Note: the PDK is modified. The flow below ran on ASAP7 with modified .lib files, in which the cells' delays, pin capacitances and power were randomly rescaled. The results are therefore not those of the original ASAP7. The other PDK files (.lef, .gds, wire RC) are unchanged.

$ cat src/rtl/hyper_traffic_gen.sv
// hyper_traffic_gen: LFSR-addressed write/read memory traffic generator with in-order response checking.
module hyper_traffic_gen #(
    parameter int          AddrWidth      = 32,
    parameter int          DataWidth      = 64,
    parameter int          MaxOutstanding = 8,
    parameter logic [31:0] Seed           = 32'hACE1_2357
) (
    input  logic                   clk_i,
    input  logic                   rst_n,
    input  logic                   start_i,
    input  logic                   mode_i,
    input  logic [31:0]            num_txns_i,
    input  logic [AddrWidth-1:0]   base_addr_i,
    input  logic [AddrWidth-1:0]   addr_mask_i,
    output logic                   req_valid_o,
    input  logic                   req_ready_i,
    output logic                   req_we_o,
    output logic [AddrWidth-1:0]   req_addr_o,
    output logic [DataWidth-1:0]   req_wdata_o,
    output logic [DataWidth/8-1:0] req_be_o,
    input  logic                   rsp_valid_i,
    input  logic [DataWidth-1:0]   rsp_rdata_i,
    input  logic                   rsp_err_i,
    output logic                   busy_o,
    output logic                   done_o,
    output logic [15:0]            err_cnt_o,
    output logic [AddrWidth-1:0]   first_err_addr_o
);
    localparam int CW = $clog2(MaxOutstanding + 1);
    localparam int PW = (MaxOutstanding > 1) ? $clog2(MaxOutstanding) : 1;
    localparam logic [31:0] Taps = 32'h8020_0003;
    localparam logic [AddrWidth-1:0] AlignMask = ~AddrWidth'(DataWidth / 8 - 1);

    typedef enum logic [2:0] {IDLE, WRITE, WDRAIN, READ, RDRAIN, PAIR, PDRAIN, DONE} state_t;
    state_t state, state_d;

    logic [31:0]          lfsr, num_txns, txn_cnt;
    logic [AddrWidth-1:0] base, mask;
    logic                 pair_rd, err_seen;
    logic [CW-1:0]        outstanding;
    logic [AddrWidth-1:0] fifo_addr [MaxOutstanding];
    logic                 fifo_we [MaxOutstanding];
    logic [PW-1:0]        wr_ptr, rd_ptr;
    logic                 can_issue, go, hs, rsp_pop, rsp_bad, last, load, reseed, advance;

    function automatic logic [DataWidth-1:0] pattern(input logic [AddrWidth-1:0] a);
        return {(DataWidth / 32){32'(a) ^ Seed}};
    endfunction

    function automatic logic [PW-1:0] bump(input logic [PW-1:0] p);
        return (p == PW'(MaxOutstanding - 1)) ? '0 : p + PW'(1);
    endfunction

    assign req_addr_o  = base | (AddrWidth'(lfsr) & mask & AlignMask);
    assign req_wdata_o = pattern(req_addr_o);
    assign req_be_o    = '1;
    assign can_issue   = outstanding != CW'(MaxOutstanding);
    assign go          = can_issue && req_ready_i;
    assign hs          = req_valid_o && req_ready_i;
    assign rsp_pop     = rsp_valid_i && outstanding != '0;
    assign rsp_bad     = rsp_err_i || (!fifo_we[rd_ptr] && rsp_rdata_i != pattern(fifo_addr[rd_ptr]));
    assign last        = txn_cnt == num_txns - 32'd1;
    assign busy_o      = state != IDLE && state != DONE;
    assign done_o      = state == DONE;

    // State register
    always_ff @(posedge clk_i or posedge rst_n) begin
        if (rst_n) state <= IDLE;
        else       state <= state_d;
    end

    // Next-state, request strobe and datapath control
    always_comb begin
        state_d     = state;
        req_valid_o = 1'b0;
        req_we_o    = 1'b0;
        load        = 1'b0;
        reseed      = 1'b0;
        advance     = 1'b0;
        case (state)
            IDLE, DONE: begin
                if (start_i) begin
                    load    = 1'b1;
                    state_d = (num_txns_i == '0) ? DONE : (mode_i ? PAIR : WRITE);
                end
            end
            WRITE: begin
                req_valid_o = can_issue;
                req_we_o    = 1'b1;
                advance     = go;
                if (go && last) state_d = WDRAIN;
            end
            WDRAIN: begin
                reseed = outstanding == '0;
                if (reseed) state_d = READ;
            end
            READ: begin
                req_valid_o = can_issue;
                advance     = go;
                if (go && last) state_d = RDRAIN;
            end
            PAIR: begin
                req_valid_o = can_issue;
                req_we_o    = !pair_rd;
                advance     = go && pair_rd;
                if (advance && last) state_d = PDRAIN;
            end
            RDRAIN, PDRAIN: if (outstanding == '0) state_d = DONE;
            default: state_d = IDLE;
        endcase
    end

    // Configuration latch, LFSR address stepping and pair phase
    always_ff @(posedge clk_i or posedge rst_n) begin
        if (rst_n) begin
            lfsr     <= Seed;
            num_txns <= '0;
            base     <= '0;
            mask     <= '0;
            txn_cnt  <= '0;
            pair_rd  <= 1'b0;
        end else if (load) begin
            lfsr     <= Seed;
            num_txns <= num_txns_i;
            base     <= base_addr_i;
            mask     <= addr_mask_i;
            txn_cnt  <= '0;
            pair_rd  <= 1'b0;
        end else if (reseed) begin
            lfsr    <= Seed;
            txn_cnt <= '0;
        end else begin
            if (advance) begin
                lfsr    <= (lfsr >> 1) ^ (lfsr[0] ? Taps : 32'h0);
                txn_cnt <= txn_cnt + 32'd1;
            end
            if (state == PAIR && hs) pair_rd <= !pair_rd;
        end
    end

    // Issue-order FIFO storage; every request is recorded so responses map to addresses
    always_ff @(posedge clk_i) begin
        if (hs) begin
            fifo_addr[wr_ptr] <= req_addr_o;
            fifo_we[wr_ptr]   <= req_we_o;
        end
    end

    // FIFO pointers and outstanding count (equal to FIFO occupancy)
    always_ff @(posedge clk_i or posedge rst_n) begin
        if (rst_n) begin
            wr_ptr      <= '0;
            rd_ptr      <= '0;
            outstanding <= '0;
        end else begin
            if (hs) wr_ptr <= bump(wr_ptr);
            if (rsp_pop) rd_ptr <= bump(rd_ptr);
            outstanding <= outstanding + CW'(hs) - CW'(rsp_pop);
        end
    end

    // Error counting; stray responses count but never capture an address
    always_ff @(posedge clk_i or posedge rst_n) begin
        if (rst_n) begin
            err_cnt_o        <= '0;
            first_err_addr_o <= '0;
            err_seen         <= 1'b0;
        end else if (load) begin
            err_cnt_o        <= '0;
            first_err_addr_o <= '0;
            err_seen         <= 1'b0;
        end else if (rsp_valid_i && (!rsp_pop || rsp_bad)) begin
            if (err_cnt_o != 16'hFFFF) err_cnt_o <= err_cnt_o + 16'd1;
            if (rsp_pop && !err_seen) begin
                first_err_addr_o <= fifo_addr[rd_ptr];
                err_seen         <= 1'b1;
            end
        end
    end
endmodule

$ cat config.mk
export PLATFORM = asap7
export DESIGN_NAME = hyper_traffic_gen
export DESIGN_NICKNAME = d
export VERILOG_FILES = /design/src/rtl/hyper_traffic_gen.sv
export SDC_FILE = /design/constraint.sdc
export NUM_CORES = 1
export LEC_CHECK = 0
export ABC_CLOCK_PERIOD_IN_PS = 2420
export BUFFER_PORTS_ARGS = -buffer_cell BUFx2_ASAP7_75t_R
export CORE_MARGIN = 1.2
export CORE_UTILIZATION = 55
export CORNER = WC
export DETAILED_ROUTE_END_ITERATION = 7
export GPL_TIMING_DRIVEN = 1
export PLACE_DENSITY = 0.77
export SETUP_SLACK_MARGIN = 40.0
export SLEW_MARGIN = 20
export SYNTH_ARGS = -nofsm -noshare
export SYNTH_HDL_FRONTEND = slang
export SYNTH_SLANG_ARGS = --single-unit
export TNS_END_PERCENT = 100
export WC_NLDM_LIB_FILES = /design/modified/asap7sc7p5t_AO_RVT_SS_nldm_211120.lib /design/modified/asap7sc7p5t_INVBUF_RVT_SS_nldm_220122.lib /design/modified/asap7sc7p5t_OA_RVT_SS_nldm_211120.lib /design/modified/asap7sc7p5t_SIMPLE_RVT_SS_nldm_211120.lib /design/modified/asap7sc7p5t_SEQ_RVT_SS_nldm_220123.lib
$ cat constraint.sdc
# times in ps, capacitances in fF
create_clock -name clk_i -period 2420 [get_ports clk_i]
set_clock_uncertainty 10 [all_clocks]
set_input_delay 121 -clock clk_i [delete_from_list [all_inputs] [get_ports clk_i]]
set_output_delay 121 -clock clk_i [all_outputs]
set_load 2 [all_outputs]
$ cat asap7_excerpts/config.mk
# Excerpt of asap7/config.mk
# A value set with ?= is a default, which the design's own settings replace.
export DONT_USE_CELLS          = *x1p*_ASAP7* *xp*_ASAP7*
export DONT_USE_CELLS          += SDF* ICG*
export MIN_ROUTING_LAYER       ?= M2
export MIN_CLK_ROUTING_LAYER   ?= M4
export MAX_ROUTING_LAYER       ?= M7
$ cat asap7_excerpts/tech.lef
# Excerpt of asap7/lef/asap7_tech_1x_201209.lef
LAYER M1
  TYPE ROUTING ;
  DIRECTION VERTICAL ;
  PITCH 0.036 ;
  WIDTH 0.018 ;
END M1
LAYER M2
  TYPE ROUTING ;
  DIRECTION HORIZONTAL ;
  WIDTH 0.018 ;
  PITCH 0.045 0.036 ;
END M2
LAYER M3
  TYPE ROUTING ;
  DIRECTION VERTICAL ;
  PITCH 0.036 ;
  WIDTH 0.018 ;
END M3
LAYER M4
  TYPE ROUTING ;
  DIRECTION HORIZONTAL ;
  PITCH 0.048 ;
  WIDTH 0.024 ;
END M4
LAYER M5
  TYPE ROUTING ;
  DIRECTION VERTICAL ;
  PITCH 0.048 ;
  WIDTH 0.024 ;
END M5
LAYER M6
  TYPE ROUTING ;
  DIRECTION HORIZONTAL ;
  PITCH 0.064 ;
  WIDTH 0.032 ;
END M6
LAYER M7
  TYPE ROUTING ;
  DIRECTION VERTICAL ;
  PITCH 0.064 ;
  WIDTH 0.032 ;
  TYPE ROUTING ;
  DIRECTION VERTICAL ;
END M7
# Excerpt of asap7/lef/asap7sc7p5t_28_R_1x_220121a.lef
SITE asap7sc7p5t
  CLASS CORE ;
  SIZE 0.054 BY 0.270 ;
END asap7sc7p5t
$ cat asap7_excerpts/setRC.tcl
# Excerpt of asap7/setRC.tcl
# Resistance in kohm and capacitance in fF, per um of wire. Final timing uses extracted values instead.
set_layer_rc -layer M2 -resistance 4.62311E-02 -capacitance 1.84542E-01
set_layer_rc -layer M3 -resistance 3.63251E-02 -capacitance 1.53955E-01
set_layer_rc -layer M4 -resistance 2.03083E-02 -capacitance 1.89434E-01
set_layer_rc -layer M5 -resistance 1.93005E-02 -capacitance 1.71593E-01
set_layer_rc -layer M6 -resistance 1.18619E-02 -capacitance 1.76146E-01
set_layer_rc -layer M7 -resistance 1.25311E-02 -capacitance 1.47030E-01
set_wire_rc -signal -resistance 3.23151E-02 -capacitance 1.73323E-01
set_wire_rc -clock -resistance 5.13971E-02 -capacitance 1.44549E-01
$ cat asap7_excerpts/modified/cells.lib
/* modified .lib (not the original values) */
/* An excerpt, not the whole library; the values are the modified ones that the flow read. Cells:
   for some kinds of gate, the type with the most total area after synthesis (run 1). Some cells of
   the worst setup path after layout (run 1) are included. Delay tables are given for some arcs of
   that path, cut to the rows and columns near its slews and loads. Where several tables fit an
   arc's edges, the slowest sets its delay; tables that set no delay on this path are left out. The
   other tables are samples, cut to their first index points. Units and nominal conditions, the same
   in each file, are given once. Everything else is left out. */
/* /design/modified/asap7sc7p5t_AO_RVT_SS_nldm_211120.lib (modified) */
library (asap7sc7p5t_AO_RVT_SS_nldm_211120) {
  delay_model : table_lookup;
  capacitive_load_unit (1,ff);
  leakage_power_unit : "1pW";
  time_unit : "1ps";
  voltage_unit : "1V";
  input_threshold_pct_fall : 50;
  input_threshold_pct_rise : 50;
  nom_voltage : 0.63;
  output_threshold_pct_fall : 50;
  output_threshold_pct_rise : 50;
  slew_lower_threshold_pct_fall : 10;
  slew_lower_threshold_pct_rise : 10;
  slew_upper_threshold_pct_fall : 90;
  slew_upper_threshold_pct_rise : 90;
  lu_table_template (delay_template_7x7_x1) {
    variable_1 : input_net_transition;
    variable_2 : total_output_net_capacitance;
  }
  cell (AO211x2_ASAP7_75t_R) {
    area : 0.23328;
    pin (Y) {
      direction : output;
      function : "(A1 * A2) + (B) + (C)";
      timing () {
        related_pin : "A1";
        timing_sense : positive_unate;
        timing_type : combinational;
        cell_rise (delay_template_7x7_x1) {
          index_1 ("80, 160, 320");
          index_2 ("1.44, 2.88, 5.76");
          values ( \
            "59.2847, 65.1969, 75.2298", \
            "76.9863, 83.1556, 93.392", \
            "103.009, 109.772, 120.389" \
          );
        }
      }
    }
    pin (A1) {
      direction : input;
      capacitance : 0.835109;
    }
    pin (A2) {
      direction : input;
      capacitance : 0.786038;
    }
    pin (B) {
      direction : input;
      capacitance : 0.760322;
    }
    pin (C) {
      direction : input;
      capacitance : 0.799652;
    }
  }
  cell (AO21x1_ASAP7_75t_R) {
    area : 0.08748;
    leakage_power () {
      value : 1212.63;
    }
    pin (Y) {
      direction : output;
      function : "(A1 * A2) + (B)";
    }
    pin (A1) {
      direction : input;
      capacitance : 0.509361;
    }
    pin (A2) {
      direction : input;
      capacitance : 0.522969;
    }
    pin (B) {
      direction : input;
      capacitance : 0.52385;
    }
  }
}
/* /design/modified/asap7sc7p5t_INVBUF_RVT_SS_nldm_220122.lib (modified) */
library (asap7sc7p5t_INVBUF_RVT_SS_nldm_211120) {
  lu_table_template (delay_template_7x7_x1) {
    variable_1 : input_net_transition;
    variable_2 : total_output_net_capacitance;
  }
  cell (BUFx16f_ASAP7_75t_R) {
    area : 0.32076;
    pin (Y) {
      direction : output;
      function : "A";
      timing () {
        related_pin : "A";
        timing_sense : positive_unate;
        timing_type : combinational;
        cell_rise (delay_template_7x7_x1) {
          index_1 ("20, 40, 80");
          index_2 ("11.52, 23.04, 46.08");
          values ( \
            "20.565, 24.2147, 30.8305", \
            "25.0327, 28.6977, 35.3165", \
            "31.8988, 35.7341, 42.4621" \
          );
        }
      }
    }
    pin (A) {
      direction : input;
      capacitance : 3.00316;
    }
  }
  cell (BUFx2_ASAP7_75t_R) {
    area : 0.0729;
    leakage_power () {
      value : 1357.85;
    }
    pin (Y) {
      direction : output;
      function : "A";
    }
    pin (A) {
      direction : input;
      capacitance : 0.69897;
    }
  }
  cell (INVx1_ASAP7_75t_R) {
    area : 0.04374;
    leakage_power () {
      value : 473.796;
    }
    pin (Y) {
      direction : output;
      function : "!A";
    }
    pin (A) {
      direction : input;
      capacitance : 0.711882;
    }
  }
  cell (INVx6_ASAP7_75t_R) {
    area : 0.11664;
    pin (Y) {
      direction : output;
      function : "!A";
      timing () {
        related_pin : "A";
        timing_sense : negative_unate;
        timing_type : combinational;
        cell_rise (delay_template_7x7_x1) {
          index_1 ("20, 40, 80");
          index_2 ("11.52, 23.04");
          values ( \
            "27.4084, 42.5644", \
            "36.3415, 51.6937", \
            "48.8679, 68.977" \
          );
        }
      }
    }
    pin (A) {
      direction : input;
      capacitance : 3.97525;
    }
  }
}
/* /design/modified/asap7sc7p5t_OA_RVT_SS_nldm_211120.lib (modified) */
library (asap7sc7p5t_OA_RVT_SS_nldm_211120) {
  lu_table_template (delay_template_7x7_x1) {
    variable_1 : input_net_transition;
    variable_2 : total_output_net_capacitance;
  }
  power_lut_template (power_template_7x7_x1) {
    variable_1 : input_transition_time;
    variable_2 : total_output_net_capacitance;
  }
  cell (OA211x2_ASAP7_75t_R) {
    area : 0.11664;
    pin (Y) {
      direction : output;
      function : "(A1 * B * C) + (A2 * B * C)";
      timing () {
        related_pin : "A2";
        timing_sense : positive_unate;
        timing_type : combinational;
        cell_rise (delay_template_7x7_x1) {
          index_1 ("80, 160, 320");
          index_2 ("1.44, 2.88");
          values ( \
            "67.0881, 74.674", \
            "83.1635, 90.9101", \
            "104.654, 113.137" \
          );
        }
      }
    }
    pin (A1) {
      direction : input;
      capacitance : 0.484194;
    }
    pin (A2) {
      direction : input;
      capacitance : 0.515101;
    }
    pin (B) {
      direction : input;
      capacitance : 0.390488;
    }
    pin (C) {
      direction : input;
      capacitance : 0.401417;
    }
  }
  cell (OA21x2_ASAP7_75t_R) {
    area : 0.10206;
    leakage_power () {
      value : 2345.94;
    }
    pin (Y) {
      direction : output;
      function : "(A1 * B) + (A2 * B)";
      internal_power () {
        related_pin : "B";
        when : "(!A1 * A2)";
        rise_power (power_template_7x7_x1) {
          index_1 ("5, 10, 20");
          index_2 ("1.44, 2.88, 5.76");
          values ( \
            "0.117006, 0.122146, 0.126935", \
            "0.115369, 0.120328, 0.125199", \
            "0.112604, 0.117094, 0.121959" \
          );
        }
      }
    }
    pin (A1) {
      direction : input;
      capacitance : 0.548915;
    }
    pin (A2) {
      direction : input;
      capacitance : 0.580929;
    }
    pin (B) {
      direction : input;
      capacitance : 0.568821;
    }
  }
}
/* /design/modified/asap7sc7p5t_SIMPLE_RVT_SS_nldm_211120.lib (modified) */
library (asap7sc7p5t_SIMPLE_RVT_SS_nldm_211120) {
  lu_table_template (delay_template_7x7_x1) {
    variable_1 : input_net_transition;
    variable_2 : total_output_net_capacitance;
  }
  power_lut_template (power_template_7x7_x1) {
    variable_1 : input_transition_time;
    variable_2 : total_output_net_capacitance;
  }
  cell (AND2x2_ASAP7_75t_R) {
    area : 0.08748;
    leakage_power () {
      value : 2055.2;
    }
    pin (Y) {
      direction : output;
      function : "(A * B)";
    }
    pin (A) {
      direction : input;
      capacitance : 0.545945;
    }
    pin (B) {
      direction : input;
      capacitance : 0.598273;
    }
  }
  cell (AND4x1_ASAP7_75t_R) {
    area : 0.10206;
    pin (Y) {
      direction : output;
      function : "(A * B * C * D)";
      timing () {
        related_pin : "A";
        timing_sense : positive_unate;
        timing_type : combinational;
        cell_rise (delay_template_7x7_x1) {
          index_1 ("10, 20, 40");
          index_2 ("1.44, 2.88");
          values ( \
            "49.5153, 61.146", \
            "52.009, 63.6559", \
            "58.0859, 69.6168" \
          );
        }
      }
    }
    pin (A) {
      direction : input;
      capacitance : 0.674734;
    }
    pin (B) {
      direction : input;
      capacitance : 0.623348;
    }
    pin (C) {
      direction : input;
      capacitance : 0.618917;
    }
    pin (D) {
      direction : input;
      capacitance : 0.642307;
    }
  }
  cell (FAx1_ASAP7_75t_R) {
    area : 0.20412;
    leakage_power () {
      value : 3104;
    }
    pin (CON) {
      direction : output;
      function : "(!A * !B) + (!A * !CI) + (!B * !CI)";
      timing () {
        related_pin : "A";
        timing_sense : negative_unate;
        timing_type : combinational;
        cell_rise (delay_template_7x7_x1) {
          index_1 ("5, 10, 20");
          index_2 ("0.72, 1.44, 2.88");
          values ( \
            "29.8948, 39.4585, 58.4251", \
            "31.6411, 41.234, 60.246", \
            "34.7256, 44.3526, 63.3469" \
          );
        }
      }
    }
    pin (SN) {
      direction : output;
      function : "(A * B * !CI) + (A * !B * CI) + (!A * B * CI) + (!A * !B * !CI)";
    }
    pin (A) {
      direction : input;
      capacitance : 2.00089;
    }
    pin (B) {
      direction : input;
      capacitance : 2.18933;
    }
    pin (CI) {
      direction : input;
      capacitance : 1.66136;
    }
  }
  cell (NAND2x1_ASAP7_75t_R) {
    area : 0.08748;
    leakage_power () {
      value : 673.134;
    }
    pin (Y) {
      direction : output;
      function : "(!A) + (!B)";
      timing () {
        related_pin : "A";
        timing_sense : negative_unate;
        timing_type : combinational;
        cell_rise (delay_template_7x7_x1) {
          index_1 ("5, 10, 20");
          index_2 ("0.72, 1.44, 2.88");
          values ( \
            "11.926, 15.7076, 23.1114", \
            "13.236, 17.05, 24.4845", \
            "16.0545, 19.8454, 27.2802" \
          );
        }
      }
      internal_power () {
        related_pin : "B";
        rise_power (power_template_7x7_x1) {
          index_1 ("5, 10");
          index_2 ("0.72, 1.44");
          values ( \
            "0.0882554, 0.0910159", \
            "0.0846307, 0.0880872" \
          );
        }
      }
    }
    pin (A) {
      direction : input;
      capacitance : 1.23012;
    }
    pin (B) {
      direction : input;
      capacitance : 1.22951;
    }
  }
  cell (NOR2x1_ASAP7_75t_R) {
    area : 0.08748;
    leakage_power () {
      value : 1447.21;
    }
    pin (Y) {
      direction : output;
      function : "(!A * !B)";
      timing () {
        related_pin : "A";
        timing_sense : negative_unate;
        timing_type : combinational;
        cell_fall (delay_template_7x7_x1) {
          index_1 ("40, 80");
          index_2 ("1.44, 2.88, 5.76");
          values ( \
            "22.9594, 29.1278, 40.3904", \
            "31.4934, 39.849, 53.0729" \
          );
        }
      }
    }
    pin (A) {
      direction : input;
      capacitance : 0.959009;
    }
    pin (B) {
      direction : input;
      capacitance : 0.974767;
    }
  }
  cell (OR3x1_ASAP7_75t_R) {
    area : 0.08748;
    leakage_power () {
      value : 1514.19;
    }
    pin (Y) {
      direction : output;
      function : "(A) + (B) + (C)";
      timing () {
        related_pin : "A";
        timing_sense : positive_unate;
        timing_type : combinational;
        cell_rise (delay_template_7x7_x1) {
          index_1 ("5, 10, 20");
          index_2 ("0.72, 1.44");
          values ( \
            "21.7534, 27.2643", \
            "23.7255, 29.2635", \
            "27.6583, 33.167" \
          );
        }
      }
    }
    pin (A) {
      direction : input;
      capacitance : 0.560163;
    }
    pin (B) {
      direction : input;
      capacitance : 0.521121;
    }
    pin (C) {
      direction : input;
      capacitance : 0.521652;
    }
  }
  cell (TIEHIx1_ASAP7_75t_R) {
    area : 0.04374;
    leakage_power () {
      value : 1.38808;
    }
    pin (H) {
      direction : output;
      function : "1";
    }
  }
  cell (XNOR2x2_ASAP7_75t_R) {
    area : 0.16038;
    leakage_power () {
      value : 2820.77;
    }
    pin (Y) {
      direction : output;
      function : "(A * B) + (!A * !B)";
      timing () {
        related_pin : "B";
        timing_sense : negative_unate;
        timing_type : combinational;
        when : "!A";
        cell_rise (delay_template_7x7_x1) {
          index_1 ("40, 80");
          index_2 ("1.44, 2.88, 5.76");
          values ( \
            "57.1218, 62.8315, 73.4876", \
            "65.6315, 71.3251, 81.8259" \
          );
        }
      }
    }
    pin (A) {
      direction : input;
      capacitance : 1.14578;
    }
    pin (B) {
      direction : input;
      capacitance : 1.09066;
    }
  }
}
/* /design/modified/asap7sc7p5t_SEQ_RVT_SS_nldm_220123.lib (modified) */
library (asap7sc7p5t_SEQ_RVT_SS_nldm_220123) {
  lu_table_template (delay_template_7x7) {
    variable_1 : input_net_transition;
    variable_2 : total_output_net_capacitance;
  }
  power_lut_template (passive_power_template_7x1) {
    variable_1 : input_transition_time;
  }
  cell (DFFASRHQNx1_ASAP7_75t_R) {
    area : 0.37908;
    leakage_power () {
      value : 2362.59;
    }
    pin (QN) {
      direction : output;
      function : "IQN";
      timing () {
        related_pin : "CLK";
        timing_sense : non_unate;
        timing_type : rising_edge;
        cell_fall (delay_template_7x7) {
          index_1 ("20, 40");
          index_2 ("11.52, 23.04");
          values ( \
            "136.634, 185.486", \
            "142.46, 191.296" \
          );
        }
      }
    }
    pin (CLK) {
      direction : input;
      capacitance : 0.525118;
      internal_power () {
        when : "(!D * !RESETN * !SETN * !QN)";
        rise_power (passive_power_template_7x1) {
          index_1 ("5, 10, 20");
          values ( \
            "0.165569, 0.164343, 0.162401" \
          );
        }
      }
    }
    pin (D) {
      direction : input;
      capacitance : 0.638651;
    }
    pin (RESETN) {
      direction : input;
      capacitance : 0.85187;
    }
    pin (SETN) {
      direction : input;
      capacitance : 1.24196;
    }
    ff (IQN,IQNN) {
      clear : "!SETN";
      clocked_on : "CLK";
      next_state : "!D";
      preset : "!RESETN";
    }
  }
}
(results with the modified .lib)
* Use of the excerpt's cells after synthesis (run 1)
** Instances and area
- DFFASRHQNx1 :: number 220, area 83.398 sq um
- NAND2x1 :: number 544, area 47.589 sq um
- OA21x2 :: number 376, area 38.375 sq um
- BUFx2 :: number 215, area 15.674 sq um
- OA211x2 :: number 87, area 10.148 sq um
- XNOR2x2 :: number 62, area 9.944 sq um
- AND2x2 :: number 88, area 7.698 sq um
- OR3x1 :: number 81, area 7.086 sq um
- INVx1 :: number 144, area 6.299 sq um
- AO21x1 :: number 66, area 5.774 sq um
- AO211x2 :: number 19, area 4.432 sq um
- AND4x1 :: number 39, area 3.980 sq um
- NOR2x1 :: number 35, area 3.062 sq um
- FAx1 :: number 1, area 0.204 sq um
- TIEHIx1 :: number 1, area 0.044 sq um
- other types (20) :: number 615, area 117.879 sq um
- all cells :: number 2593, area 361.584 sq um

* Worst setup path after layout (run 1), arc by arc
Extracted parasitics: loads include the wires, and delays are computed at the effective capacitance, not at the whole load.
** Launch
- Kind :: flip-flop to flip-flop
- Launch clock arrival :: 94.9 ps
** Arc by arc
- DFFASRHQNx1 :: timing arc CLK->QN, edges rise->fall, input wire delay 0.0 ps, slew at the input 22.5 ps, load 15.68 fF, arc delay 152.6 ps, output arrival 247.5 ps
- BUFx2 :: timing arc A->Y, edges fall->fall, input wire delay 0.7 ps, slew at the input 160.3 ps, load 19.52 fF, arc delay 70.1 ps, output arrival 318.3 ps
- INVx6 :: timing arc A->Y, edges fall->rise, input wire delay 2.1 ps, slew at the input 75.2 ps, load 22.77 fF, arc delay 63.2 ps, output arrival 383.6 ps
- BUFx12f :: timing arc A->Y, edges rise->rise, input wire delay 0.9 ps, slew at the input 91.0 ps, load 23.75 fF, arc delay 30.7 ps, output arrival 415.2 ps
- BUFx16f :: timing arc A->Y, edges rise->rise, input wire delay 12.0 ps, slew at the input 45.2 ps, load 32.60 fF, arc delay 28.1 ps, output arrival 455.3 ps
- BUFx2 :: timing arc A->Y, edges rise->rise, input wire delay 12.0 ps, slew at the input 45.7 ps, load 44.04 fF, arc delay 102.1 ps, output arrival 569.4 ps
- AO211x2 :: timing arc A1->Y, edges rise->rise, input wire delay 24.2 ps, slew at the input 233.4 ps, load 0.56 fF, arc delay 85.0 ps, output arrival 678.5 ps
- OA211x2 :: timing arc B->Y, edges rise->rise, input wire delay 0.1 ps, slew at the input 20.4 ps, load 2.67 fF, arc delay 55.8 ps, output arrival 734.4 ps
- NOR2x1 :: timing arc A->Y, edges rise->fall, input wire delay 0.1 ps, slew at the input 40.5 ps, load 3.89 fF, arc delay 33.0 ps, output arrival 767.5 ps
- XNOR2x2 :: timing arc B->Y, edges fall->rise, input wire delay 0.3 ps, slew at the input 41.3 ps, load 0.66 fF, arc delay 54.3 ps, output arrival 822.1 ps
- AND5x1 :: timing arc A->Y, edges rise->rise, input wire delay 0.0 ps, slew at the input 16.4 ps, load 1.60 fF, arc delay 62.9 ps, output arrival 885.0 ps
- AND4x1 :: timing arc A->Y, edges rise->rise, input wire delay 0.3 ps, slew at the input 39.1 ps, load 1.80 fF, arc delay 60.5 ps, output arrival 945.8 ps
- AO32x1 :: timing arc A3->Y, edges rise->rise, input wire delay 0.5 ps, slew at the input 40.7 ps, load 3.74 fF, arc delay 59.0 ps, output arrival 1005.4 ps
- AO21x2 :: timing arc A2->Y, edges rise->rise, input wire delay 0.7 ps, slew at the input 60.9 ps, load 20.60 fF, arc delay 100.6 ps, output arrival 1106.7 ps
- BUFx2 :: timing arc A->Y, edges rise->rise, input wire delay 6.1 ps, slew at the input 156.2 ps, load 44.20 fF, arc delay 117.2 ps, output arrival 1230.1 ps
- OA211x2 :: timing arc A2->Y, edges rise->rise, input wire delay 22.2 ps, slew at the input 233.3 ps, load 0.76 fF, arc delay 89.2 ps, output arrival 1341.5 ps
** At the end point
- Arrival :: 1341.5 ps
- Data required time :: 2472.5 ps
- Setup slack :: 1131.0 ps

(results with the modified .lib)
==> results of run 1 <==
[state kept, by name, summed over array words and instances (netlist names)]
name              count
num_txns             32
err_cnt_o            16
fifo_we               8
wr_ptr                3
first_err_addr_o     32
base                 32
lfsr                 32
state                 3
fifo_addr           256
pair_rd               1
txn_cnt              32
outstanding           4
rd_ptr                3
mask                 29
err_seen              1
[layout make-up]
| cell class | instances | area, µm² |
|---|---|---|
| Clock buffer | 31 | 8.50 |
| Clock inverter | 13 | 2.08 |
| Fill cell | 3236 | 247 |
| Inverter | 145 | 6.49 |
| Multi-Input combinational cell | 1748 | 179 |
| Sequential cell | 484 | 160 |
| Tap cell | 236 | 6.88 |
| Tie cell | 228 | 9.97 |
| Timing Repair Buffer | 356 | 29.1 |
[synth_stat cells (all sizes together)]
| library cell | instances | area (µm²) |
|---|---|---|
| OA211 | 87 | 10.1 |
| OR3 | 81 | 7.09 |
| AO211 | 19 | 4.43 |
| AO32 | 4 | 0.467 |
| OAI21 | 78 | 9.10 |
| NAND3 | 4 | 0.642 |
| XOR2 | 35 | 5.61 |
| OA21 | 376 | 38.4 |
| AND3 | 74 | 6.47 |
| NOR3 | 1 | 0.160 |
| AO33 | 22 | 3.21 |
| DFFHQN | 264 | 77.0 |
| INV | 145 | 6.36 |
| OR2 | 27 | 2.36 |
| OR4 | 24 | 2.45 |
| DFFASRHQN | 220 | 83.4 |
| AND5 | 12 | 1.57 |
| FA | 1 | 0.204 |
| OA31 | 1 | 0.219 |
| NAND2 | 544 | 47.6 |
| NOR2 | 35 | 3.06 |
| AND2 | 88 | 7.70 |
| XNOR2 | 62 | 9.94 |
| OR5 | 12 | 1.40 |
| AOI22 | 3 | 0.437 |
| AO22 | 2 | 0.262 |
| AOI211 | 5 | 0.875 |
| BUF | 215 | 15.7 |
| AO221 | 8 | 1.17 |
| TIEHI | 1 | 0.0437 |
| AOI21 | 38 | 4.43 |
| AO21 | 66 | 5.77 |
| AND4 | 39 | 3.98 |
[worst reg2reg max path: cells and delay by family, from the launching register on]
family / cells / stage delay [ps]
buffers and inverters: 6 / 445
AO/OA/AOI/OAI: 5 / 437
AND/OR/NAND/NOR: 3 / 157
flip-flops: 1 / 153
XOR/XNOR: 1 / 55
[through the flow]
stage | area (µm²) | power, W | hold WS, ps | cells
floorplan | 372 | 0.000480 | 65.2 | 2820
global placement | 388 | 0.000524 | 68.9 | 3181
detailed placement | 388 | 0.000529 | 69.5 | 3185
CTS | 399 | 0.000640 | 46.7 | 3229
global route | 403 | 0.000665 | 45.3 | 3241
finish | 403 | 0.000643 | 49.2 | 3241
[how the worst max path moves through the flow]
stage	start	to	cells after the start
after floorplan	rst_n	lfsr[0]$_DFFE_PP1P_	1
after global placement	rd_ptr[0]$_DFFE_PP0P_	first_err_addr_o[11]$_DFFE_PP0P_	14
after detailed placement	rd_ptr[0]$_DFFE_PP0P_	first_err_addr_o[11]$_DFFE_PP0P_	14
after CTS	rd_ptr[0]$_DFFE_PP0P_	first_err_addr_o[5]$_DFFE_PP0P_	13
after global routing	rd_ptr[0]$_DFFE_PP0P_	first_err_addr_o[17]$_DFFE_PP0P_	15
final	rd_ptr[0]$_DFFE_PP0P_	first_err_addr_o[5]$_DFFE_PP0P_	15
[cells by family after synthesis]
| logic type | count (synthesis) | synth area share [%] |
|---|---|---|
| xor+xnor | 97 | 4.30 |
| fa+ha+maj | 1 | 0.0565 |
| flops | 484 | 44.4 |
| buf+inv | 360 | 6.09 |
| compound gates | 709 | 21.8 |
| simple gates | 941 | 23.4 |
| other cells | 1 | 0.0121 |
[power groups by stage]
stage	registers, W	clock network, W	logic, W
2_1_floorplan	0.000240	0	0.000240
3_3_place_gp	0.000244	0	0.000280
3_5_place_dp	0.000245	0	0.000284
4_1_cts	0.000242	0.000114	0.000285
5_1_grt	0.000245	0.000119	0.000301
6_report	0.000242	0.000113	0.000288
[metal layers]
| layer | share of wire, % | GRT usage (%) | up-vias |
|---|---|---|---|
| M1 | - | - | 9266 |
| M2 | 36 | 29.4 | 14178 |
| M4 | 11 | 2.39 | 236 |
| M6 | 0 | 0 | 0 |
| M3 | 50 | 25.6 | 1682 |
| M5 | 3.2 | 2.30 | 0 |
| M7 | 0 | 0 | - |
==> results.txt, run 1 <==
The run finished with clean final reports. The clock network accounts for 17.6% of the total power. Timing analysis after detailed placement gives a worst setup slack of 1132 ps. Cell seen most often among critical-path stages: BUFx2_ASAP7_75t_R. A synthesized cell averages 0.139 µm².

The flip-flop and latch count after synthesis is 484. At the pin with the least slew margin, the transition time is 253 ps. Max-capacitance violation count: 0. The cell count after synthesis came out at 2593. The root buffer selected by CTS is BUFx8_ASAP7_75t_R. The number of antenna diodes in the final layout is 0. For hold timing, the worst endpoint is base[29]$_DFFE_PP0P_. The top cell types in the final layout, fill and taps aside, are NAND2x1_ASAP7_75t_R, OA21x2_ASAP7_75t_R, BUFx2_ASAP7_75t_R. The CTS H-tree depth is 1, and the final antenna-violating net count is 0. For the worst flop-to-flop path, the logic depth is 15.

The tools report the initial core utilization as 55.7%. The most frequent standard cell in the layout excluding fill and tap cells was NAND2x1_ASAP7_75t_R. The share of the clock period used by the worst path after layout is 53.3%, and the number of resized instances in the post-cts repair step is 0. The number of buffers and inverters on the critical path is 6. The first detailed-routing pass took 4 iterations. The switching power of the nets came out at 0.000307 W.

The logs give 1131 ps for the least setup slack across all paths after layout and 2472 ps for the worst path required time. Setup repair after global routing left no endpoint under its margin. The run gives 776 MHz as the upper clock frequency limit. In this run the cell area of the synthesized design comes to 362 µm². The initialized floorplan defines 94 standard-cell rows. The tools report the total DRC errors in the routed layout as 0.

The unique cell type count in the Yosys netlist was 35. The internal portion of the total power is 0.000333 W. The logs give 25362 for the number of vias after detailed routing and 0 for the number of hold buffers added after CTS. The detail-routed net length per standard cell works out to 2.56 µm. The slowest stage of the critical path is the DFFASRHQNx1_ASAP7_75t_R cell.

The wire length on M4 was 923 µm; the port buffer count was 311. The standby leakage power was 3650 nW; the max-slew violation count was 0. STA classifies the critical path endpoint as a flop.

The worst pin sits at a relative slew slack of 21.1%. For flop-to-flop paths, the worst setup slack is 1131 ps. The floorplan step defined a die boundary enclosing 786 µm². The post-layout minimum cycle time works out to 1289 ps.

The peak supply drop is 918 µV. After the first detailed-routing iteration, the DRC count stood at 627. The utilization of the core after routing was 62.0%; the first-pass GRT wire length was 12.6 mm.

Start of the worst register-to-register path: rd_ptr[0]$_DFFE_PP0P_. The die is 28.0 µm tall. TritonCTS built the clock tree. The endpoint identified for the worst register-to-register timing path is first_err_addr_o[5]$_DFFE_PP0P_. Post-synthesis to final-layout area growth: 11.3%. The signal on the critical path passes through BUFx2 > INVx6 > BUFx12f > BUFx16f > BUFx2 > AO211x2 > OA211x2 > NOR2x1 > XNOR2x2 > AND5x1 > AND4x1 > AO32x1 > AO21x2 > BUFx2 > OA211x2. Sequential cells account for 37.6% of the total power. The portion of the post-synthesis area used by sequential elements is 44.4%, and the clock latency of the later-clocked register in the worst-skew pair is 96 ps. For the final-layout setup total negative slack, the log shows 0 ps. For this block, the routed nets add up to 8.28 mm of wire. The power density of the placed cells came out at 1600 nW/µm².

Clock-pin slew was measured on the worst setup and hold paths at 23 ps. Along the worst hold path, the cell count comes to 2. Counting along the longest clock path gives a buffer depth of 3. Routability-driven placement finished with a final weighted congestion of 0.597. The logs give 0 for the total overflow reported by the global router and 323 for the I/O pin total.

The worst path arrival time is 1342 ps, and the combinational cell fraction of total power is 44.8%. The run gives 23210 as the via count of the first global-routing pass. The synthesis warning total came out at 1. Cell family with the largest share of critical-path delay: buffers and inverters.

Using the TritonRoute via totals, the vias-per-cell ratio works out to 7.83. Setup violations remaining at the end of the flow were counted as 0. In this run the most critical hold path is launched from base_addr_i[29]. The biggest fanout along the worst timing path came out at 44. At the end of the flow, the number of nets in the layout was 3155. Clock tree synthesis inserted a total of 24 buffers. The post-route M2 wirelength was 2.99 mm; the chip width was 28.0 µm. In the final layout, the share of cells above drive strength 1 is 37.4%. Entering global routing, the biggest net connects 138 pins. By startpoint and endpoint, the worst setup path is classified as reg2reg. The routed design uses 4.10 mm of M3 wire. The global router's overall resource usage was 12.3%.

Class of the tightest hold or removal check: in2reg. The post-CTS setup buffer count was 0; the delay of the slowest critical-path stage was 153 ps. The logs give 0 for the number of hold violations in the final report and 5.74 mm for the HPWL after detailed placement.

STA classifies the critical path startpoint as a flop. After floorplanning, the core was sized to cover 650 µm². The clock net in this run drives a total of 484 sinks. Net switching is 47.7% of the power.
No activity file was read; power rests on OpenSTA's default activity.
==> run 2, diff against run 1 <==
--- a/config.mk
+++ b/config.mk
@@ -5,7 +5,8 @@
 export SDC_FILE = /design/constraint.sdc
 export NUM_CORES = 1
 export LEC_CHECK = 0
-export ABC_CLOCK_PERIOD_IN_PS = 2420
+export ABC_AREA = 1
+export ABC_CLOCK_PERIOD_IN_PS = 1248
 export BUFFER_PORTS_ARGS = -buffer_cell BUFx2_ASAP7_75t_R
 export CORE_MARGIN = 1.2
 export CORE_UTILIZATION = 55
==> constraint.sdc (replaced) <==
# times in ps, capacitances in fF
create_clock -name clk_i -period 1248 [get_ports clk_i]
set_clock_uncertainty 10 [all_clocks]
set_input_delay 62.4 -clock clk_i [delete_from_list [all_inputs] [get_ports clk_i]]
set_output_delay 62.4 -clock clk_i [all_outputs]
set_load 2 [all_outputs]
(results with the modified .lib)
==> run 2 against run 1 <==
Design area rose by 21%; cell count is 32% higher; die area up 19%.
==> results.txt, run 2 <==
The flow ran to the end, and the final reports show no timing, DRC or antenna violations. The violation count after the first detailed-route iteration was 594 (-5.3%). The flip-flop and latch count after synthesis was 484 (unchanged); the max-capacitance violation count was 0 (unchanged). The port buffer count was 311 (unchanged). Antenna diode count: 0 (unchanged).

The worst setup path is of the reg2reg kind. The power density of the placed cells was 3710 nW/µm² (+130%); the clock buffer count from CTS was 24 (unchanged). Walking the worst path, the cells encountered are BUFx5 > BUFx5 > NOR2x1 > INVx1 > NAND2x1 > AOI21x1 > NOR3x1 > NOR2x1 > NOR2x1 > NAND2x1 > NOR2x1 > NAND2x1 > NOR2x2 > AOI21x1 > OAI21x1 > NOR2x2 > BUFx5 > NAND2x1 > NAND2x1. The initial core utilization was 55.4% (-0.26 points).

The delay of the slowest critical-path stage is 106 ps (-46 ps). The post-synth design cell area came out at 439 µm² (+21%). Cell taking the most area after synthesis: DFFASRHQNx1_ASAP7_75t_R.

Multi-input gate area in the final layout: 238 µm² (+33%). The tools report the sequential cell fraction of total power as 33.1% (-4.5 points). The slew at the pin closest to its max-slew limit was 273 ps (+20.5 ps). The post-synthesis to final-layout area growth is 10.7%, and the HPWL after detailed placement is 6.25 mm (+8.9%). Root buffer selected by CTS: BUFx8_ASAP7_75t_R. The detailed-route vias per instance works out to 6.91 (-12%).

Chip width: 30.6 µm (+9.3%). The critical-path cell with the highest stage delay is DFFASRHQNx1_ASAP7_75t_R. The number of flip-flops in the largest register was 256 (unchanged).

The pin count of the biggest net entering global routing is 125 (-9.4%), and the cell count after synthesis is 3491 (+35%). The synthesized area divided by synthesized cell count is 0.126 µm² (-9.9%), and the number of vias after detailed routing is 29622 (+17%). The flip-flop cell with the highest count after synthesis is DFFHQNx1_ASAP7_75t_R. The post-layout minimum cycle time came out at 961 ps (-328 ps). The layer carrying the most global-route usage was M2.

For the upper clock frequency limit, the log shows 1040 MHz (+34%). The class of the tightest hold or removal check is in2async. The synthesis warning total came out at 1 (unchanged). The final antenna-violating net count came out at 0 (unchanged). The site row count came out at 104 (+11%). The net count of the finished layout was 4177 (+32%).

The share of the clock period used by the worst path after layout is 77.0% (+24 points). The final RePlAce weighted congestion was 0.567 (-5.1%). For the via count of the first global-routing pass, the log shows 26730 (+15%). Biggest fanout along the worst timing path: 84 (+91%). The library cell used most frequently in the layout, excluding fill and tap cells, is NOR2x1_ASAP7_75t_R. Number of hold violations in the final report: 0 (unchanged). Nature of the critical path endpoint: a flop. The part of the total power dissipated in the clock network is 12.0% (-5.6 points). The share of the synthesized area in the top cell type was 19.0% (-4.0 points); the sink count of the clock tree was 484 (unchanged).

The aggregate routed wire length is 9.04 mm (+9.2%), and the proportion of layout cells with a drive suffix above 1 is 19.1% (-18 points). Global routing usage on M2: 27.8% (-1.6 points). For the total overflow reported by the global router, the log shows 0 (unchanged). By instance count, the cell type seen most on the critical path is NAND2x1_ASAP7_75t_R. Worst hold slack across all endpoints: 0.957 ps (-48.2 ps). The design internal power is 0.000834 W (+150%), and the detail-routed net length per standard cell is 2.11 µm (-17%). The logs give 0 (unchanged) for the total DRC errors in the routed layout and 1297 ps (-1176 ps) for the worst path required time. The logs give 0 (unchanged) for the max-slew violation count and 3 (unchanged) for the maximum clock path buffer count. The run gives 14.7% (-6.4 points) as the worst relative slew slack. The logs give 0 (unchanged) for the final count of negative-setup-slack endpoints and 6 (+2) for the number of search-and-repair iterations in the first detailed-routing pass.

Setup repair after global routing left no endpoint under its margin. Yosys instantiated no cell more often than NOR2x1_ASAP7_75t_R. The M3 track utilization from global routing came out at 23.8% (-1.8 points). The tools report the number of filler instances in the final layout as 4120 (+27%). By area the synthesized netlist is led by DFFASRHQNx1_ASAP7_75t_R, DFFHQNx1_ASAP7_75t_R, NOR2x1_ASAP7_75t_R. The share of synthesized registers carrying an async set or reset was 45.5% (unchanged).

Counting instances in the post-synthesis netlist gives the leading cell types as NOR2x1_ASAP7_75t_R, INVx1_ASAP7_75t_R, AO21x1_ASAP7_75t_R. Type of element launching the critical path: a flop. The final-layout setup total negative slack is 0 ps (unchanged). The M4 track demand over resource was 1.70% (-0.68 points); the floorplan die area was 939 µm² (+19%). The worst path arrival time is 1010 ps (-332 ps), and the first-pass GRT wire length is 13.9 mm (+11%). For the peak supply drop, the log shows 3190 µV (+250%). In the layout the commonest cells are NOR2x1_ASAP7_75t_R, BUFx2_ASAP7_75t_R, INVx1_ASAP7_75t_R. TritonCTS built the clock tree. The logs give 54.9% (+10 points) for the combinational cell fraction of total power and 323 (unchanged) for the I/O pin total.

The run gives 41 (+17%) as the unique cell type count in the Yosys netlist. The clock transition at the registers of the reported paths was 19 ps (-4 ps); the switching power of the nets was 0.000964 W (+210%). Chip height: 30.6 µm (+9.3%). Counting flops per register, the top entry is fifo_addr.

The clock latency of the later-clocked register in the worst-skew pair was 99 ps (+3 ps); the area occupied by registers was 160 µm² (unchanged). The proportion of total power due to net switching is 53.5% (+5.8 points). Standard cell core area: 792 µm² (+22%). The logs give 36.6% (-7.8 points) for the portion of the post-synthesis area used by sequential elements and 1 (unchanged) for the CTS H-tree depth.

The run gives 11.4% (-0.85 points) as the global router's overall resource usage. The standby leakage power was 3720 nW (+1.8%).
[run 2: cell type report]
type,instances,share of cell area [%]
Multi-Input combinational cell,2302,49.0
Sequential cell,484,33.0
Timing Repair Buffer,533,8.31
Inverter,436,4.05
Tie cell,228,2.05
Clock buffer,35,1.86
Tap cell,261,1.57
Clock inverter,9,0.147
[run 2: per-stage QoR]
stage	instances	worst slack (ps)	cell area, µm²	util, %	power [W]
finish	4288	287	485	61.3	0.00180
global route	4288	251	485	61.3	0.00188
CTS	4286	302	484	61.2	0.00180
detailed placement	4055	310	461	58.3	0.00158
global placement	4055	315	461	58.3	0.00157
floorplan	3718	207	448	-	0.00149
[run 2: critical path: cells and delay by family (launching register included)]
kind                   cells  cell delay [ps]
and+or+nand+nor           12              333
buffers and inverters      4              282
DFF                        1              106
AOI/OAI and AO/OA          3               93
[run 2: layer usage]
| layer | vias up | wire length, µm |
|---|---|---|
| M7 | - | 0 |
| M3 | 1531 | 4430 |
| M4 | 260 | 856 |
| M2 | 16107 | 3470 |
| M6 | 0 | 0 |
| M5 | 0 | 290 |
| M1 | 11724 | - |
[run 2: worst paths after layout]
| kind | endpoint | depth (start not counted) | from | slack, ps |
|---|---|---|---|---|
| setup / recovery | first_err_addr_o[9]$_DFFE_PP0P_ | 19 | rd_ptr[0]$_DFFE_PP0P_ | 287 |
| hold / removal | err_cnt_o[1]$_DFFE_PP0P_ | 3 | rst_n | 1 |
| setup reg to reg | first_err_addr_o[9]$_DFFE_PP0P_ | 19 | rd_ptr[0]$_DFFE_PP0P_ | 287 |
| hold reg to reg | lfsr[6]$_DFFE_PP1P_ | 1 | lfsr[7]$_DFFE_PP0P_ | 66 |
| max in group asynchronous | first_err_addr_o[9]$_DFFE_PP0P_ | 5 | rst_n | 886 |
| min in group clk_i | mask[5]$_DFFE_PP0P_ | 4 | addr_mask_i[5] | 13 |
[run 2: kinds of logic (layout without fill, tap and decap cells)]
kind of cell | after synthesis | after routing | synth area share (%)
compound gates | 659 | 659 | 14.9
xor+xnor | 66 | 66 | 2.41
fa+ha+maj | 1 | 1 | 0.0465
buf+inv | 704 | 1013 | 9.22
flops | 484 | 484 | 36.6
other cells | 1 | 228 | 0.00997
simple gates | 1576 | 1576 | 36.8
[run 2: what timing repair did]
action	4_1_cts	5_1_grt
setup buffers	0	0
hold buffers	187	0
endpoints found under the hold margin	100	0
gates resized for setup	0	0
[run 2: power groups by stage]
stage | logic [W] | registers, W | clock network, W
final | 0.000989 | 0.000596 | 0.000216
after global routing | 0.00105 | 0.000605 | 0.000228
after CTS | 0.000989 | 0.000597 | 0.000219
after detailed placement | 0.000979 | 0.000602 | 0
after global placement | 0.000968 | 0.000601 | 0
after floorplan | 0.000897 | 0.000589 | 0
==> run 3, diff against run 2 <==
--- a/config.mk
+++ b/config.mk
@@ -6,7 +6,7 @@
 export NUM_CORES = 1
 export LEC_CHECK = 0
 export ABC_AREA = 1
-export ABC_CLOCK_PERIOD_IN_PS = 1248
+export ABC_CLOCK_PERIOD_IN_PS = 930
 export BUFFER_PORTS_ARGS = -buffer_cell BUFx2_ASAP7_75t_R
 export CORE_MARGIN = 1.2
 export CORE_UTILIZATION = 55
==> constraint.sdc (replaced) <==
# times in ps, capacitances in fF
create_clock -name clk_i -period 930 [get_ports clk_i]
set_clock_uncertainty 10 [all_clocks]
set_input_delay 46.5 -clock clk_i [delete_from_list [all_inputs] [get_ports clk_i]]
set_output_delay 46.5 -clock clk_i [all_outputs]
set_load 2 [all_outputs]
(results with the modified .lib)
==> run 3 against run 2 <==
Fmax grew 16%; first-iteration DRC count up 2.2%; sequential cell count did not move; highest routed layer unchanged.
==> results.txt, run 3 (same netlist as run 2, synthesis figures left out) <==
The standby leakage power was 3910 nW (+4.9%); the max-slew violation count was 0 (unchanged). Compared with the post-synthesis result, the final layout area differs by 13.3%. Clock transition at the registers of the reported paths: 19 ps (about the same). The worst path arrival time is 886 ps (-123 ps). Chip height: 30.6 µm (unchanged). The worst setup path is captured at a flop. For the clock latency of the later-clocked register in the worst-skew pair, the log shows 100 ps (about the same). The run gives 0 (unchanged) as the total DRC errors in the routed layout.

The run gives 4.57 mm (+3.3%) as the M3 wire length. The slew at the pin closest to its max-slew limit is 252 ps (-21.5 ps). Path type of the worst setup path: reg2reg.

The aggregate routed wire length is 9.23 mm (+2.1%). The site row count came out at 104 (unchanged). Violation count after the first detailed-route iteration: 607 (+2.2%).

The tools report the sink count of the clock tree as 484 (unchanged). In the layout the commonest cells are NOR2x1_ASAP7_75t_R, BUFx2_ASAP7_75t_R, INVx1_ASAP7_75t_R. Worst relative slew slack: 21.4% (+6.7 points).

The tools report the post-route M2 wirelength as 3.53 mm (+1.8%). Root buffer selected by CTS: BUFx8_ASAP7_75t_R. The number of resized instances in the post-cts repair step was 0 (unchanged); the number of search-and-repair iterations in the first detailed-routing pass was 6 (unchanged). The number of flip-flops in the largest register is 256 (unchanged). The I/O pin total is 323 (unchanged). The biggest fanout along the worst timing path came out at 62 (-26%). For the first-pass GRT wire length, the log shows 14.2 mm (+1.9%).

The number of hold violations in the final report was 0 (unchanged); the detail-routed net length per standard cell was 2.10 µm (-0.43%). The pin count of the biggest net entering global routing came out at 124 (-0.80%). The delay of the slowest critical-path stage was 131 ps (+25 ps); the total cell area at the placement stage was 462 µm² (+0.21%). The run gives 0 ps (unchanged) as the final-layout setup total negative slack. The port buffer count was 311 (unchanged). The logs give 4062 (+0.17%) for the cell count after placement and 939 µm² (unchanged) for the floorplan die area. The tools report the maximum clock path buffer count as 3 (unchanged).

The path class of the tightest hold or removal check is in2async. The max-capacitance violation count is 0 (unchanged). The worst path required time was 984 ps (-312 ps). Setup repair after global routing left no endpoint under its margin. The tools report the total overflow reported by the global router as 0 (unchanged). The post-layout minimum cycle time works out to 832 ps (-129 ps). The CTS H-tree depth came out at 1 (unchanged). The upper clock frequency limit is 1200 MHz (+16%). The type of element launching the critical path was a flop.

Most frequent standard cell in the layout excluding fill and tap cells: NOR2x1_ASAP7_75t_R. The initial core utilization came out at 55.4% (unchanged). The run finished with clean final reports. Ranked by flip-flop count, first place goes to fifo_addr. The final count of negative-setup-slack endpoints is 0 (unchanged). The detailed-route vias per instance was 6.89 (-0.26%). HPWL after detailed placement: 6.25 mm (about the same). The final antenna-violating net count was 0 (unchanged). The wire length on M4 was 858 µm (+0.23%); the chip width was 30.6 µm (unchanged). The final RePlAce weighted congestion was 0.563 (-0.74%). On the critical path, the stage with the largest delay is an instance of DFFASRHQNx1_ASAP7_75t_R. The net count of the finished layout is 4286 (+2.6%). The share of the clock period used by the worst path after layout works out to 89.5% (+12 points).

The standard cell core area is 792 µm² (unchanged). The run gives 497 µm² (+2.4%) as the design area. For the post-CTS setup buffer count, the log shows 0 (unchanged).

TritonCTS built the clock tree. The run gives 0.00244 W (+36%) as the total power draw. The cell that appears most often on the critical path is NAND2x1_ASAP7_75t_R.

The tools report the peak supply drop as 3370 µV (+5.5%). The power density of the placed cells works out to 4910 nW/µm² (+32%). Walking the worst path, the cells encountered are BUFx10 > BUFx24 > BUFx24 > NAND2x1 > NAND2x1 > NOR2x1 > NOR3x1 > NOR3x1 > NOR2x1 > NOR2x1 > NAND2x1 > NOR2x1 > NAND2x1 > NOR2x2 > NAND2x1 > AOI21x1 > NOR2x1 > AOI21x1 > NAND2x1 > NAND2x1.

The worst hold slack across all endpoints is 7.40 ps (+6.44 ps), and the count of placed standard cells in the final layout, fillers left out is 4397 (+2.5%). The via count of the first global-routing pass is 27444 (+2.7%). For the antenna diode count, the log shows 0 (unchanged). The logs give 11.6% (+0.16 points) for the global router's overall resource usage and 24 (unchanged) for the clock buffer count from CTS. The proportion of layout cells with a drive suffix above 1 was 21.3% (+2.1 points); the number of vias after detailed routing was 30295 (+2.3%).
[run 3: changes by cell type in the layout (fill, tap and decap cells not counted), moves of 2 or more]
cell | previous run | this run
BUFx6f_ASAP7_75t_R | 0 | 4
BUFx4f_ASAP7_75t_R | 2 | 0
BUFx2_ASAP7_75t_R | 509 | 608
BUFx3_ASAP7_75t_R | 14 | 16
BUFx24_ASAP7_75t_R | 2 | 10
INVx3_ASAP7_75t_R | 4 | 1
[run 3: worst paths after layout]
path / start / to / slack (ps) / cells after the start
setup / recovery: rd_ptr[0]$_DFFE_PP0P_ / err_cnt_o[12]$_DFFE_PP0P_ / 98 / 20
hold / removal: rst_n / err_cnt_o[5]$_DFFE_PP0P_ / 7 / 5
setup reg to reg: rd_ptr[0]$_DFFE_PP0P_ / err_cnt_o[12]$_DFFE_PP0P_ / 98 / 20
hold reg to reg: lfsr[1]$_DFFE_PP1P_ / lfsr[1]$_DFFE_PP1P_ / 66 / 1
max in group asynchronous: rst_n / lfsr[9]$_DFFE_PP1P_ / 706 / 6
min in group clk_i: addr_mask_i[20] / mask[20]$_DFFE_PP0P_ / 9 / 5
[run 3: routing by layer]
metal  vias up  share of wire (%)  track usage [%]
M1       11941                  -                -
M2       16522                 38             27.9
M3        1573                 50             24.4
M4         259                9.3             1.80
M5           0                2.9             2.02
M6           0                  0                0
M7           -                  0                0
[run 3: cell type report]
class / count / area (µm²)
clock buffer: 37 / 9.54
clock inverter: 7 / 0.904
fill: 4035 / 294
inverter: 436 / 19.7
multi-input combinational: 2302 / 238
sequential: 484 / 160
tap: 261 / 7.61
tie: 228 / 9.97
timing repair buffer: 642 / 51.2
[run 3: power breakdown]
group	switching (W)	leakage (nW)	total, W	internal, W
Clock	0.000198	154	0.000299	0.000101
Sequential	0.000177	841	0.000800	0.000623
Combinational	0.000927	2910	0.00134	0.000412
[run 3: worst max-delay path, delay by kind of cell (launching register included)]
family | cells | cell delay [ps]
buf+inv | 3 | 110
compound gates | 2 | 133
flops | 1 | 131
simple gates | 15 | 363
[run 3: what timing repair did]
action	4_1_cts	5_1_grt
endpoints found under the hold margin	170	0
hold buffers	282	0
setup endpoints to repair	0	0
[run 3: stage by stage]
step | setup slack (ps) | utilization (%)
floorplan | 225 | -
global placement | 131 | 58.4
detailed placement | 116 | 58.4
CTS | 120 | 62.3
global route | 68.8 | 62.8
finish | 98.0 | 62.8
